File: src/rtl/reg_file_mp_if.sv
// Bus bundle for reg_file_mp: read ports, two write ports, issue strobe,
// per-port pending flags and the architectural register tap.
interface reg_file_mp_if #(
   parameter int DATA_WIDTH = 32,
   parameter int ADD_WIDTH  = 5,
   parameter int NUM_RD     = 2
);
   logic [NUM_RD*ADD_WIDTH-1:0]  AD;
   logic [NUM_RD*DATA_WIDTH-1:0] RD;
   logic                         WEA;
   logic [ADD_WIDTH-1:0]         ADA;
   logic [DATA_WIDTH-1:0]        WDA;
   logic                         WEB;
   logic [ADD_WIDTH-1:0]         ADB;
   logic [DATA_WIDTH-1:0]        WDB;
   logic                         ISS;
   logic [ADD_WIDTH-1:0]         ISS_AD;
   logic [NUM_RD-1:0]            BUSY;
   logic [DATA_WIDTH-1:0]        a0;

   modport master (
      output AD, WEA, ADA, WDA, WEB, ADB, WDB, ISS, ISS_AD,
      input  RD, BUSY, a0
   );

   modport slave (
      input  AD, WEA, ADA, WDA, WEB, ADB, WDB, ISS, ISS_AD,
      output RD, BUSY, a0
   );
endinterface

File: src/rtl/reg_file_mp.sv
// Multi-port register file: NUM_RD write-first synchronous reads, two write ports
// (A beats B), registered tap of TAP_ADDR. Optional pending scoreboard: REG_FILE_SCOREBOARD_EN.
module reg_file_mp #(
   parameter int DATA_WIDTH = 32,
   parameter int ADD_WIDTH  = 5,
   parameter int NUM_RD     = 2,
   parameter int TAP_ADDR   = 10,
   parameter int ZERO_REG   = 1
) (
   input logic           clk,
   input logic           rst,
   reg_file_mp_if.slave  bus
);

   localparam int unsigned DEPTH = 1 << ADD_WIDTH;
   localparam logic [ADD_WIDTH-1:0] TAP = ADD_WIDTH'(TAP_ADDR);
   localparam bit ZERO_EN = (ZERO_REG != 0);

   logic [DATA_WIDTH-1:0]        r_mem [DEPTH];
   logic [NUM_RD*DATA_WIDTH-1:0] r_rd;
   logic [NUM_RD*DATA_WIDTH-1:0] w_rd_next;
   logic [DATA_WIDTH-1:0]        r_a0;
   logic [DATA_WIDTH-1:0]        w_a0_next;
   logic                         w_wea_ok;
   logic                         w_web_ok;

   // Value an address will hold after this edge's writes (write-first bypass).
   function automatic logic [DATA_WIDTH-1:0] fwd (
      input logic [ADD_WIDTH-1:0]  ad,
      input logic                  wea,
      input logic [ADD_WIDTH-1:0]  ada,
      input logic [DATA_WIDTH-1:0] wda,
      input logic                  web,
      input logic [ADD_WIDTH-1:0]  adb,
      input logic [DATA_WIDTH-1:0] wdb,
      input logic [DATA_WIDTH-1:0] stored
   );
      if (ZERO_EN && ad == '0)
         return '0;
      else if (wea && ada == ad)
         return wda;
      else if (web && adb == ad)
         return wdb;
      else
         return stored;
   endfunction

   // Port B is dropped when it collides with port A on the same address.
   always_comb begin
      w_wea_ok = bus.WEA && !(ZERO_EN && bus.ADA == '0);
      w_web_ok = bus.WEB && !(ZERO_EN && bus.ADB == '0)
                 && !(bus.WEA && bus.ADA == bus.ADB);
   end

   always_ff @(posedge clk) begin
      if (rst) begin
         for (int unsigned k = 0; k < DEPTH; k++)
            r_mem[k] <= '0;
      end else begin
         if (w_web_ok)
            r_mem[bus.ADB] <= bus.WDB;
         if (w_wea_ok)
            r_mem[bus.ADA] <= bus.WDA;
      end
   end

   always_comb begin
      w_rd_next = '0;
      for (int unsigned i = 0; i < NUM_RD; i++) begin
         w_rd_next[i*DATA_WIDTH +: DATA_WIDTH] =
            fwd(bus.AD[i*ADD_WIDTH +: ADD_WIDTH], bus.WEA, bus.ADA, bus.WDA,
                bus.WEB, bus.ADB, bus.WDB, r_mem[bus.AD[i*ADD_WIDTH +: ADD_WIDTH]]);
      end
      w_a0_next = fwd(TAP, bus.WEA, bus.ADA, bus.WDA,
                      bus.WEB, bus.ADB, bus.WDB, r_mem[TAP]);
   end

   always_ff @(posedge clk) begin
      if (rst) begin
         r_rd <= '0;
         r_a0 <= '0;
      end else begin
         r_rd <= w_rd_next;
         r_a0 <= w_a0_next;
      end
   end

   assign bus.RD = r_rd;
   assign bus.a0 = r_a0;

`ifdef REG_FILE_SCOREBOARD_EN
   logic [DEPTH-1:0]  r_pend;
   logic [DEPTH-1:0]  w_pend_next;
   logic [NUM_RD-1:0] r_busy;
   logic [NUM_RD-1:0] w_busy_next;

   // Clears applied before the set so a same-edge issue keeps the register pending.
   always_comb begin
      w_pend_next = r_pend;
      if (bus.WEB)
         w_pend_next[bus.ADB] = 1'b0;
      if (bus.WEA)
         w_pend_next[bus.ADA] = 1'b0;
      if (bus.ISS)
         w_pend_next[bus.ISS_AD] = 1'b1;
      if (ZERO_EN)
         w_pend_next[0] = 1'b0;
      w_busy_next = '0;
      for (int unsigned i = 0; i < NUM_RD; i++)
         w_busy_next[i] = w_pend_next[bus.AD[i*ADD_WIDTH +: ADD_WIDTH]];
   end

   always_ff @(posedge clk) begin
      if (rst) begin
         r_pend <= '0;
         r_busy <= '0;
      end else begin
         r_pend <= w_pend_next;
         r_busy <= w_busy_next;
      end
   end

   assign bus.BUSY = r_busy;
`else
   logic w_unused_iss;
   assign w_unused_iss = ^{bus.ISS, bus.ISS_AD};
   assign bus.BUSY     = '0;
`endif

endmodule

File: src/flat_wrapper.sv
// flat-port wrapper written by rule: the top's interface ports become plain ports
module reg_file_mp_flat 
#(
   parameter int DATA_WIDTH = 32,
   parameter int ADD_WIDTH  = 5,
   parameter int NUM_RD     = 2,
   parameter int TAP_ADDR   = 10,
   parameter int ZERO_REG   = 1
)
  (clk, rst, bus_AD, bus_WEA, bus_ADA, bus_WDA, bus_WEB, bus_ADB, bus_WDB, bus_ISS, bus_ISS_AD, bus_RD, bus_BUSY, bus_a0);
  reg_file_mp_if #(.DATA_WIDTH(DATA_WIDTH), .ADD_WIDTH(ADD_WIDTH), .NUM_RD(NUM_RD)) bus_i ();
  input logic clk;
  input logic rst;
  input wire logic [$bits(bus_i.AD)-1:0] bus_AD;
  input wire logic [$bits(bus_i.WEA)-1:0] bus_WEA;
  input wire logic [$bits(bus_i.ADA)-1:0] bus_ADA;
  input wire logic [$bits(bus_i.WDA)-1:0] bus_WDA;
  input wire logic [$bits(bus_i.WEB)-1:0] bus_WEB;
  input wire logic [$bits(bus_i.ADB)-1:0] bus_ADB;
  input wire logic [$bits(bus_i.WDB)-1:0] bus_WDB;
  input wire logic [$bits(bus_i.ISS)-1:0] bus_ISS;
  input wire logic [$bits(bus_i.ISS_AD)-1:0] bus_ISS_AD;
  output wire logic [$bits(bus_i.RD)-1:0] bus_RD;
  output wire logic [$bits(bus_i.BUSY)-1:0] bus_BUSY;
  output wire logic [$bits(bus_i.a0)-1:0] bus_a0;
  assign bus_i.AD = bus_AD;
  assign bus_i.WEA = bus_WEA;
  assign bus_i.ADA = bus_ADA;
  assign bus_i.WDA = bus_WDA;
  assign bus_i.WEB = bus_WEB;
  assign bus_i.ADB = bus_ADB;
  assign bus_i.WDB = bus_WDB;
  assign bus_i.ISS = bus_ISS;
  assign bus_i.ISS_AD = bus_ISS_AD;
  assign bus_RD = bus_i.RD;
  assign bus_BUSY = bus_i.BUSY;
  assign bus_a0 = bus_i.a0;
  reg_file_mp #(.DATA_WIDTH(DATA_WIDTH), .ADD_WIDTH(ADD_WIDTH), .NUM_RD(NUM_RD), .TAP_ADDR(TAP_ADDR), .ZERO_REG(ZERO_REG)) u_core (.clk(clk), .rst(rst), .bus(bus_i));
endmodule
File: config.mk
export PLATFORM = ihp-sg13g2
export DESIGN_NAME = reg_file_mp_flat
export DESIGN_NICKNAME = d
export VERILOG_FILES = /design/src/rtl/reg_file_mp_if.sv /design/src/rtl/reg_file_mp.sv /design/src/flat_wrapper.sv
export SDC_FILE = /design/constraint.sdc
export NUM_CORES = 2
export LEC_CHECK = 0
export BUFFER_PORTS_ARGS = -buffer_cell sg13g2_buf_2
export CAP_MARGIN = 20
export CORE_UTILIZATION = 43
export DETAILED_ROUTE_END_ITERATION = 10
export GPL_TIMING_DRIVEN = 0
export HOLD_SLACK_MARGIN = 0.15
export SYNTH_ARGS = -nofsm -noshare
export SYNTH_HDL_FRONTEND = slang
export SYNTH_SLANG_ARGS = --single-unit
File: constraint.sdc
create_clock -name clk -period 1.6 [get_ports clk]
set_clock_uncertainty 0.15 [all_clocks]
set_input_delay 0.16 -clock clk [delete_from_list [all_inputs] [get_ports clk]]
set_output_delay 0.16 -clock clk [all_outputs]
set_load 0.005 [all_outputs]
File: ihp-sg13g2_excerpts/config.mk
# Some lines of ihp-sg13g2/config.mk
# A value set with ?= is a default, which the design's own settings replace.
export DONT_USE_CELLS += \
sg13g2_lgcp_1 \
sg13g2_sighold \
sg13g2_slgcp_1 \
sg13g2_dfrbp_2
export IO_PLACER_V ?= Metal2
export IO_PLACER_H ?= Metal3
export MIN_ROUTING_LAYER    ?= Metal2
export MAX_ROUTING_LAYER    ?= Metal5
File: ihp-sg13g2_excerpts/tech.lef
# Some lines of ihp-sg13g2/lef/sg13g2_tech.lef
LAYER Metal2
  TYPE ROUTING ;
  DIRECTION VERTICAL ;
  PITCH 0.48 ;
  WIDTH 0.20 ;
END Metal2
LAYER Metal3
  TYPE ROUTING ;
  DIRECTION HORIZONTAL ;
  PITCH 0.42 ;
  WIDTH 0.20 ;
END Metal3
LAYER Metal4
  TYPE ROUTING ;
  DIRECTION VERTICAL ;
  PITCH 0.48 ;
  WIDTH 0.20 ;
END Metal4
LAYER Metal5
  TYPE ROUTING ;
  DIRECTION HORIZONTAL ;
  PITCH 0.42 ;
  WIDTH 0.20 ;
END Metal5
# Some lines of ihp-sg13g2/lef/sg13g2_stdcell.lef
SITE CoreSite
  CLASS CORE ;
  SIZE 0.48 BY 3.78 ;
END CoreSite
File: ihp-sg13g2_excerpts/setRC.tcl
# Some lines of ihp-sg13g2/setRC.tcl
# Resistance in kohm and capacitance in pF, per um of wire. Final timing uses extracted values instead.
set_layer_rc -layer Metal2 -resistance 2.53519E-03 -capacitance 1.69121E-04
set_layer_rc -layer Metal3 -resistance 1.54329E-03 -capacitance 1.82832E-04
set_layer_rc -layer Metal4 -resistance 6.31424E-04 -capacitance 1.66454E-04
set_layer_rc -layer Metal5 -resistance 6.84051E-04 -capacitance 8.57431E-05
set_wire_rc -signal -resistance 2.07259E-03 -capacitance 1.73072E-04
set_wire_rc -clock -resistance 2.48603E-03 -capacitance 1.44812E-04
File: ihp-sg13g2_excerpts/cells.lib
/* Excerpt of the cell library that the flow read, with its values unchanged. Cells: for some kinds
   of gate, the type with the most instances after synthesis. Some cells of the worst setup path
   after layout are included. Delay tables are given for some arcs of that path. Everything else is
   left out. */
/* ihp-sg13g2/lib/sg13g2_stdcell_typ_1p20V_25C.lib */
library (sg13g2_stdcell_typ_1p20V_25C) {
  delay_model : table_lookup;
  capacitive_load_unit (1,pf);
  leakage_power_unit : "1pW";
  time_unit : "1ns";
  voltage_unit : "1V";
  nom_temperature : 25;
  nom_voltage : 1.2;
  operating_conditions (sg13g2_stdcell_typ_1p20V_25C) {
    process : 1;
    temperature : 25;
    voltage : 1.2;
  }
  lu_table_template (TIMING_DELAY_7x7ds1) {
    variable_1 : input_net_transition;
    variable_2 : total_output_net_capacitance;
  }
  cell (sg13g2_a22oi_1) {
    area : 10.8486;
    cell_leakage_power : 138.865;
    pin (Y) {
      direction : "output";
      function : "!((A1*A2)+(B1*B2))";
    }
    pin (A1) {
      direction : "input";
      capacitance : 0.00310361;
    }
    pin (A2) {
      direction : "input";
      capacitance : 0.00309569;
    }
    pin (B1) {
      direction : "input";
      capacitance : 0.00303787;
    }
    pin (B2) {
      direction : "input";
      capacitance : 0.00301539;
    }
  }
  cell (sg13g2_buf_4) {
    area : 14.5152;
    pin (X) {
      direction : "output";
      function : "A";
      timing () {
        related_pin : "A";
        timing_sense : positive_unate;
        timing_type : combinational;
        cell_fall (TIMING_DELAY_7x7ds1) {
          index_1 ("0.0186, 0.0966, 0.174, 0.3294, 0.6408, 1.263, 2.5074");
          index_2 ("0.001, 0.0936, 0.156, 0.2592, 0.432, 0.72, 1.2");
          values ( \
            "0.0624446, 0.126646, 0.162059, 0.219971, 0.3164, 0.47678, 0.744084", \
            "0.0998451, 0.165055, 0.200625, 0.258456, 0.354944, 0.515315, 0.782426", \
            "0.124525, 0.191821, 0.227359, 0.285247, 0.381483, 0.541902, 0.809068", \
            "0.159644, 0.231784, 0.267445, 0.325087, 0.421314, 0.581694, 0.848629", \
            "0.206049, 0.287523, 0.324136, 0.381138, 0.476863, 0.636349, 0.903047", \
            "0.260422, 0.356317, 0.393672, 0.451581, 0.546171, 0.704788, 0.970741", \
            "0.316414, 0.433542, 0.476436, 0.536923, 0.632485, 0.792146, 1.05667" \
          );
        }
      }
    }
    pin (A) {
      direction : "input";
      capacitance : 0.00370215;
    }
  }
  cell (sg13g2_dfrbpq_1) {
    area : 48.9888;
    cell_leakage_power : 510.516;
    pin (Q) {
      direction : "output";
      function : "IQ";
    }
    pin (CLK) {
      direction : "input";
      capacitance : 0.00276968;
    }
    pin (D) {
      direction : "input";
      capacitance : 0.00141962;
    }
    pin (RESET_B) {
      direction : "input";
      capacitance : 0.00508666;
    }
    ff (IQ,IQN) {
      clear : "RESET_B'";
      clocked_on : "CLK";
      next_state : "D";
    }
  }
  cell (sg13g2_nand2_1) {
    area : 7.2576;
    pin (Y) {
      direction : "output";
      function : "!(A*B)";
      timing () {
        related_pin : "A";
        timing_sense : negative_unate;
        timing_type : combinational;
        cell_fall (TIMING_DELAY_7x7ds1) {
          index_1 ("0.0186, 0.0966, 0.174, 0.3294, 0.6408, 1.263, 2.5074");
          index_2 ("0.001, 0.0234, 0.039, 0.0648, 0.108, 0.18, 0.3");
          values ( \
            "0.0301493, 0.124142, 0.187883, 0.29313, 0.469409, 0.762919, 1.25192", \
            "0.0529312, 0.165599, 0.230177, 0.335584, 0.511926, 0.805905, 1.2946", \
            "0.0657727, 0.201198, 0.27019, 0.377409, 0.55381, 0.84744, 1.33675", \
            "0.083334, 0.257155, 0.338092, 0.455491, 0.636576, 0.930417, 1.41947", \
            "0.108238, 0.339725, 0.442995, 0.58445, 0.789091, 1.09727, 1.58804", \
            "0.142924, 0.458353, 0.594399, 0.778627, 1.03151, 1.38982, 1.91688", \
            "0.191579, 0.617376, 0.80621, 1.05328, 1.38733, 1.84044, 2.47157" \
          );
        }
      }
    }
    pin (A) {
      direction : "input";
      capacitance : 0.00288593;
    }
    pin (B) {
      direction : "input";
      capacitance : 0.00297812;
    }
  }
  cell (sg13g2_o21ai_1) {
    area : 9.072;
    cell_leakage_power : 126.64;
    pin (Y) {
      direction : "output";
      function : "!((A1+A2)*B1)";
      timing () {
        related_pin : "A2";
        timing_sense : negative_unate;
        timing_type : combinational;
        cell_rise (TIMING_DELAY_7x7ds1) {
          index_1 ("0.0186, 0.0966, 0.174, 0.3294, 0.6408, 1.263, 2.5074");
          index_2 ("0.001, 0.0234, 0.039, 0.0648, 0.108, 0.18, 0.3");
          values ( \
            "0.0584838, 0.216364, 0.323736, 0.501108, 0.797254, 1.29094, 2.11355", \
            "0.0878974, 0.251992, 0.359716, 0.537206, 0.834034, 1.32767, 2.1505", \
            "0.108542, 0.286795, 0.394957, 0.572486, 0.869307, 1.3633, 2.186", \
            "0.138326, 0.351492, 0.466028, 0.646014, 0.942668, 1.43697, 2.25916", \
            "0.182284, 0.454787, 0.590403, 0.787454, 1.09313, 1.58775, 2.4096", \
            "0.246029, 0.602823, 0.773941, 1.01491, 1.36082, 1.8818, 2.7062", \
            "0.341258, 0.812032, 1.03885, 1.34698, 1.78162, 2.39048, 3.28783" \
          );
        }
      }
    }
    pin (A1) {
      direction : "input";
      capacitance : 0.00337155;
    }
    pin (A2) {
      direction : "input";
      capacitance : 0.0033406;
    }
    pin (B1) {
      direction : "input";
      capacitance : 0.00320963;
    }
  }
}
# Use of the excerpt's cells after synthesis
synth_cells_by_type:
  columns: ["lib_cell", "count", "total_area_um2"]
  rows:
  - ["o21ai_1", 1180, 10705.0]
  - ["dfrbpq_1", 1088, 53299.8]
  - ["a22oi_1", 960, 10414.7]
  - ["nand2_1", 458, 3324.0]
  - ["buf_4", 160, 2322.4]
  - ["types not in the excerpt (33)", 3442, 42282.8]
  - ["total", 7288, 122348.6]

# Worst setup path after layout, arc by arc
# With extracted wires. A load is pins plus wire; the timer also models wire resistance, so a delay can differ from the table's value at that load.
layout_launch:
  kind: "in2reg"
  port_arrival_ns: 0.1600
layout_path_arcs:
  columns: ["lib_cell", "arc", "edges", "input_wire_delay_ns", "in_slew_ns", "load_cap_pF", "arc_delay_ns", "t_out_ns"]
  rows:
  - ["buf_2", "A -> X", "fall -> fall", 0.0002, 0.0005, 0.0109, 0.0658, 0.2260]
  - ["buf_2", "A -> X", "fall -> fall", 0.0001, 0.0284, 0.0417, 0.1194, 0.3455]
  - ["buf_8", "A -> X", "fall -> fall", 0.0010, 0.0765, 0.1050, 0.1243, 0.4708]
  - ["inv_2", "A -> Y", "fall -> rise", 0.0047, 0.0571, 0.0495, 0.1086, 0.5840]
  - ["nand2_1", "A -> Y", "rise -> fall", 0.0007, 0.1078, 0.0032, 0.0663, 0.6511]
  - ["buf_1", "A -> X", "fall -> fall", 0.0000, 0.0463, 0.0610, 0.2027, 0.8538]
  - ["buf_4", "A -> X", "fall -> fall", 0.0019, 0.1927, 0.1576, 0.2220, 1.0776]
  - ["a221oi_1", "C1 -> Y", "fall -> rise", 0.0091, 0.1346, 0.0338, 0.3510, 1.4378]
  - ["a21oi_2", "B1 -> Y", "rise -> fall", 0.0017, 0.4706, 0.0180, 0.1328, 1.5724]
  - ["and3_1", "B -> X", "fall -> fall", 0.0005, 0.1207, 0.0133, 0.1424, 1.7152]
  - ["o21ai_1", "A2 -> Y", "fall -> rise", 0.0002, 0.0531, 0.0359, 0.3175, 2.0330]
layout_capture:
  arrival_time_ns: 2.0347
  t_required_ns: 1.6538
  setup_slack_ns: -0.3809

==> PnR_summary.wiki <==
{| class="wikitable"
! Metric !! Value
|-
| Setup slack after layout || -380.9 ps
|-
| Count of antenna-violating nets left after detailed routing || 0
|-
| Number of warnings reported in the yosys synthesis log || 1
|-
| Maximum buffer depth of the clock tree || 4
|-
| Most instantiated cells after synthesis || o21ai_1 (1180), dfrbpq_1 (1088), a22oi_1 (960)
|-
| Max_cap viols || 0
|-
| Final Hold Fails || 0
|-
| HPWL Detailed || 577100 um
|-
| Core area || 0.2820 sq mm
|-
| Number of different library cells in the post-synthesis netlist || 38
|-
| Maximum fanout encountered on the critical timing path || 8
|-
| Setup repair after global routing missed its margin || true
|-
| Share of synthesized area spent on multiplexers || 0.1378
|-
| Xor and xnor fraction of the mapped netlist area || 0.002966
|-
| Seq. cell area || 0.05333 sq mm
|-
| Metal4 routed WL || 169500 um
|-
| First-pass DRT Iterations || 11
|-
| Number of sinks driven by the clock tree || 1088
|-
| Top Ports || 192
|-
| Antenna violations before repair || 18
|-
| Post-route insts no fill || 9682
|-
| Die Span Y || 568.5 um
|-
| Width of the die || 568.5 um
|-
| Well-tap cell count || 0
|-
| Aggregate routed wire length || 730600 um
|-
| Cell with the most instances on the worst path || buf_2
|-
| Data arrival time at the worst-slack endpoint || 2030 ps
|-
| Total via count in the routed design || 85640
|-
| Required @ worst endpoint || 1650 ps
|-
| Run status || finished, violations left
|-
| Tightest slew margin relative to the limit || 0.7361
|-
| Net count reported at finish || 9753
|-
| Element type at the critical path end || flop
|-
| Global-route wire length before repair || 895600 um
|-
| Final Max Slew Viols || 0
|-
| Starting utilization of the core area || 0.4341
|-
| Number of placement rows || 140
|-
| Critical path launch point type || primary input
|-
| Number of global-route vias before repair || 72330
|-
| Iteration-0 DRC Markers || 18210
|-
| Violated checks || max-fanout violations, negative setup slack
|-
| Filler Cells Inserted || 14630
|-
| Max-fanout violation count || 1
|-
| Global routing usage summed across all routing layers || 0.2787
|-
| WL per Instance || 75.46 um
|-
| Worst Path Buf+Inv || 6
|-
| Number of H-tree branching levels || 5
|-
| Synth Flop Type || dfrbpq_1
|-
| Highest signal layer in the routed design || Metal5
|-
| Clock latency at the later pin of the worst-skew pair || 460 ps
|-
| Multi-input gate area || 0.05422 sq mm
|-
| Cell with the biggest individual delay on the critical path || a221oi_1
|-
| Total non-filler cell area in the finished layout || 0.1595 sq mm
|-
| Area Overhead vs Synth || 30.33%
|-
| Final critical delay including setup and external delays || 1981 ps
|-
| P per Cell Area || 473.4 mW/mm^2
|-
| Worst-Margin Slew || 661.8 ps
|-
| Hold WS || 161.3 ps
|-
| Final setup violation count || 857
|-
| Complex-gate fraction of the synthesized area || 0.2111
|-
| Largest net degree at the start of global routing || 17
|-
| Final Wtd Congestion || 0.8042
|-
| Detailed-routing wirelength on Metal2 || 205400 um
|-
| Drt drc || 0
|-
| CTS tree || done
|-
| Per-cell via count in the routed design || 8.845
|-
| Cell family with most CP delay || buffers and inverters
|-
| Largest area contributor in the netlist || dfrbpq_1
|-
| Total die area || 0.3232 sq mm
|-
| Longest individual stage delay on the worst path || 350 ps
|-
| Combinational family with the most area after synthesis || compound AO/OA/AOI/OAI gates
|-
| Cell at the root of the clock tree || buf_16
|-
| CP cell instances || buf_2 > buf_2 > buf_8 > inv_2 > nand2_1 > buf_1 > buf_4 > a221oi_1 > a21oi_2 > and3_1 > o21ai_1
|-
| Most repeated cell in the gate-level netlist after synthesis || o21ai_1
|-
| Mean area per synthesized cell || 16.79 sq um
|-
| WS Path Type || in2reg
|-
| Placed Instance Area || 0.1362 sq mm
|-
| Share of the core filled with cells in the final layout || 0.5657
|-
| Metal3 wire length || 275200 um
|-
| Synthesized cell area || 0.1224 sq mm
|-
| Final worst path period share || 1.238
|-
| Highest achievable clock rate || 504.8 MHz
|-
| Synth top area share || 0.4356
|-
| Standby leakage power || 8939 nW
|-
| Number of cells produced by synthesis || 7288
|-
| Largest cells by area after synthesis || dfrbpq_1 (44%), mux4_1 (11%), o21ai_1 (8.7%)
|-
| Fraction of final layout cells with drive strength greater than 1 || 0.1565
|-
| Number of instances in the placed design || 9167
|-
| Total grt overflow || 0
|-
| Reg clk slew, reported paths || 30 ps
|-
| Maximum resistive drop on vdd || 0.01180 V
|-
| TritonCTS Buffers || 185
|-
| Hold Crit Class || reg2reg
|-
| Proportion of synthesized chip area in sequential cells || 0.4356
|-
| Number of buffers inserted by port buffering || 103
|-
| Number of storage elements in the synthesis netlist || 1088
|-
| Fraction of the mapped netlist area in simple logic gates || 0.08766
|}
==> state kept, by name (all words and copies together) (netlist names) <==
register and flops:
u_core.r_mem 992, u_core.bus.a0 32, u_core.bus.RD 64
==> report_power, final <==
| part | total [mW] | switching [mW] | internal [mW] |
|---|---|---|---|
| logic | 10.5 | 6.74 | 3.80 |
| clock network | 27.3 | 9.71 | 17.6 |
| registers | 37.7 | 0.197 | 37.5 |
==> what timing repair did <==
action,CTS,global route
endpoints found under the hold margin,709,1
setup endpoints to repair,978,612
resized for setup,1369,238
hold buffers,121,1
pin swaps,101,95
setup buffers,173,37
cloned,0,0
==> cell families (layout without fill, tap and decap cells) <==
group | Yosys count | after routing
compound gates | 2531 | 2531
simple gates | 1292 | 1292
other cells | 2 | 1107
mux | 545 | 545
xor+xnor | 25 | 25
flops | 1088 | 1088
buf+inv | 1805 | 3094
==> worst register-to-register path: stages, from the launching register on <==
cell      delay, ps
dfrbpq_1        200
mux4_1          180
nand2_1          60
a221oi_1        410
a21oi_2         130
and3_1          140
o21ai_1         320
==> routing by layer <==
metal / vias to the layer above / track usage
Metal1: 30810 / -
Metal2: 37700 / 0.4550
Metal3: 11940 / 0.4233
Metal4: 5181 / 0.1742
Metal5: - / 0.07255
==> worst paths after layout <==
path	startpoint	to	slack (ps)	cells after the start
setup / recovery	bus_AD[8]	u_core.bus.RD[53]	-380	11
hold / removal	u_core.r_mem[16][21]	u_core.r_mem[16][21]	160	2
setup reg to reg	u_core.r_mem[18][21]	u_core.bus.RD[53]	-250	6
hold reg to reg	u_core.r_mem[16][21]	u_core.r_mem[16][21]	160	2
==> metrics by stage <==
stage,total power [mW],setup TNS [ps],setup WS [ps]
finish,75.50,-74740,-380.9
CTS,73.83,-1181,-165.4
detailed placement,46.06,-1069470,-3215
global route,75.39,-820.7,-229.9
global placement,45.13,-387750,-1638
floorplan,41.78,0,38.01
==> layout make-up <==
| cell class | instances | area share |
|---|---|---|
| clock buffers | 193 | 0.05489 |
| inverters | 797 | 0.02762 |
| multi-input cells | 4393 | 0.3399 |
| tie cells | 1090 | 0.04960 |
| flip-flops and latches | 1088 | 0.3344 |
| plain buffers | 992 | 0.09154 |
| diodes | 17 | 0.0005802 |
| repair buffers | 1112 | 0.1015 |
==> cells in the final DEF, fill, tap and decap left out, types with 11 or more instances in the layout <==
cell type and instances:
and2_1 162, nor3_2 16, nand2_1 447, mux2_1 195, a22oi_1 960, nor2b_1 32
mux4_1 349, or2_1 17, a21oi_1 113, inv_2 21, buf_8 316, antennanp 17
nand2b_1 83, nor3_1 50, xnor2_1 16, buf_1 801, a221oi_1 102, nand3b_1 11
tiehi 1088, o21ai_1 1180, dfrbpq_1 1070, buf_4 246, a21o_1 159, nor2_2 24
buf_16 368, dfrbpq_2 18, nor2_1 228, nand3_1 113, nor4_1 17, dlygate4sd3_1 118
nand4_1 37, inv_1 772, buf_2 445, nand2_2 11
Note: power is estimated with default switching activity, not from simulation.
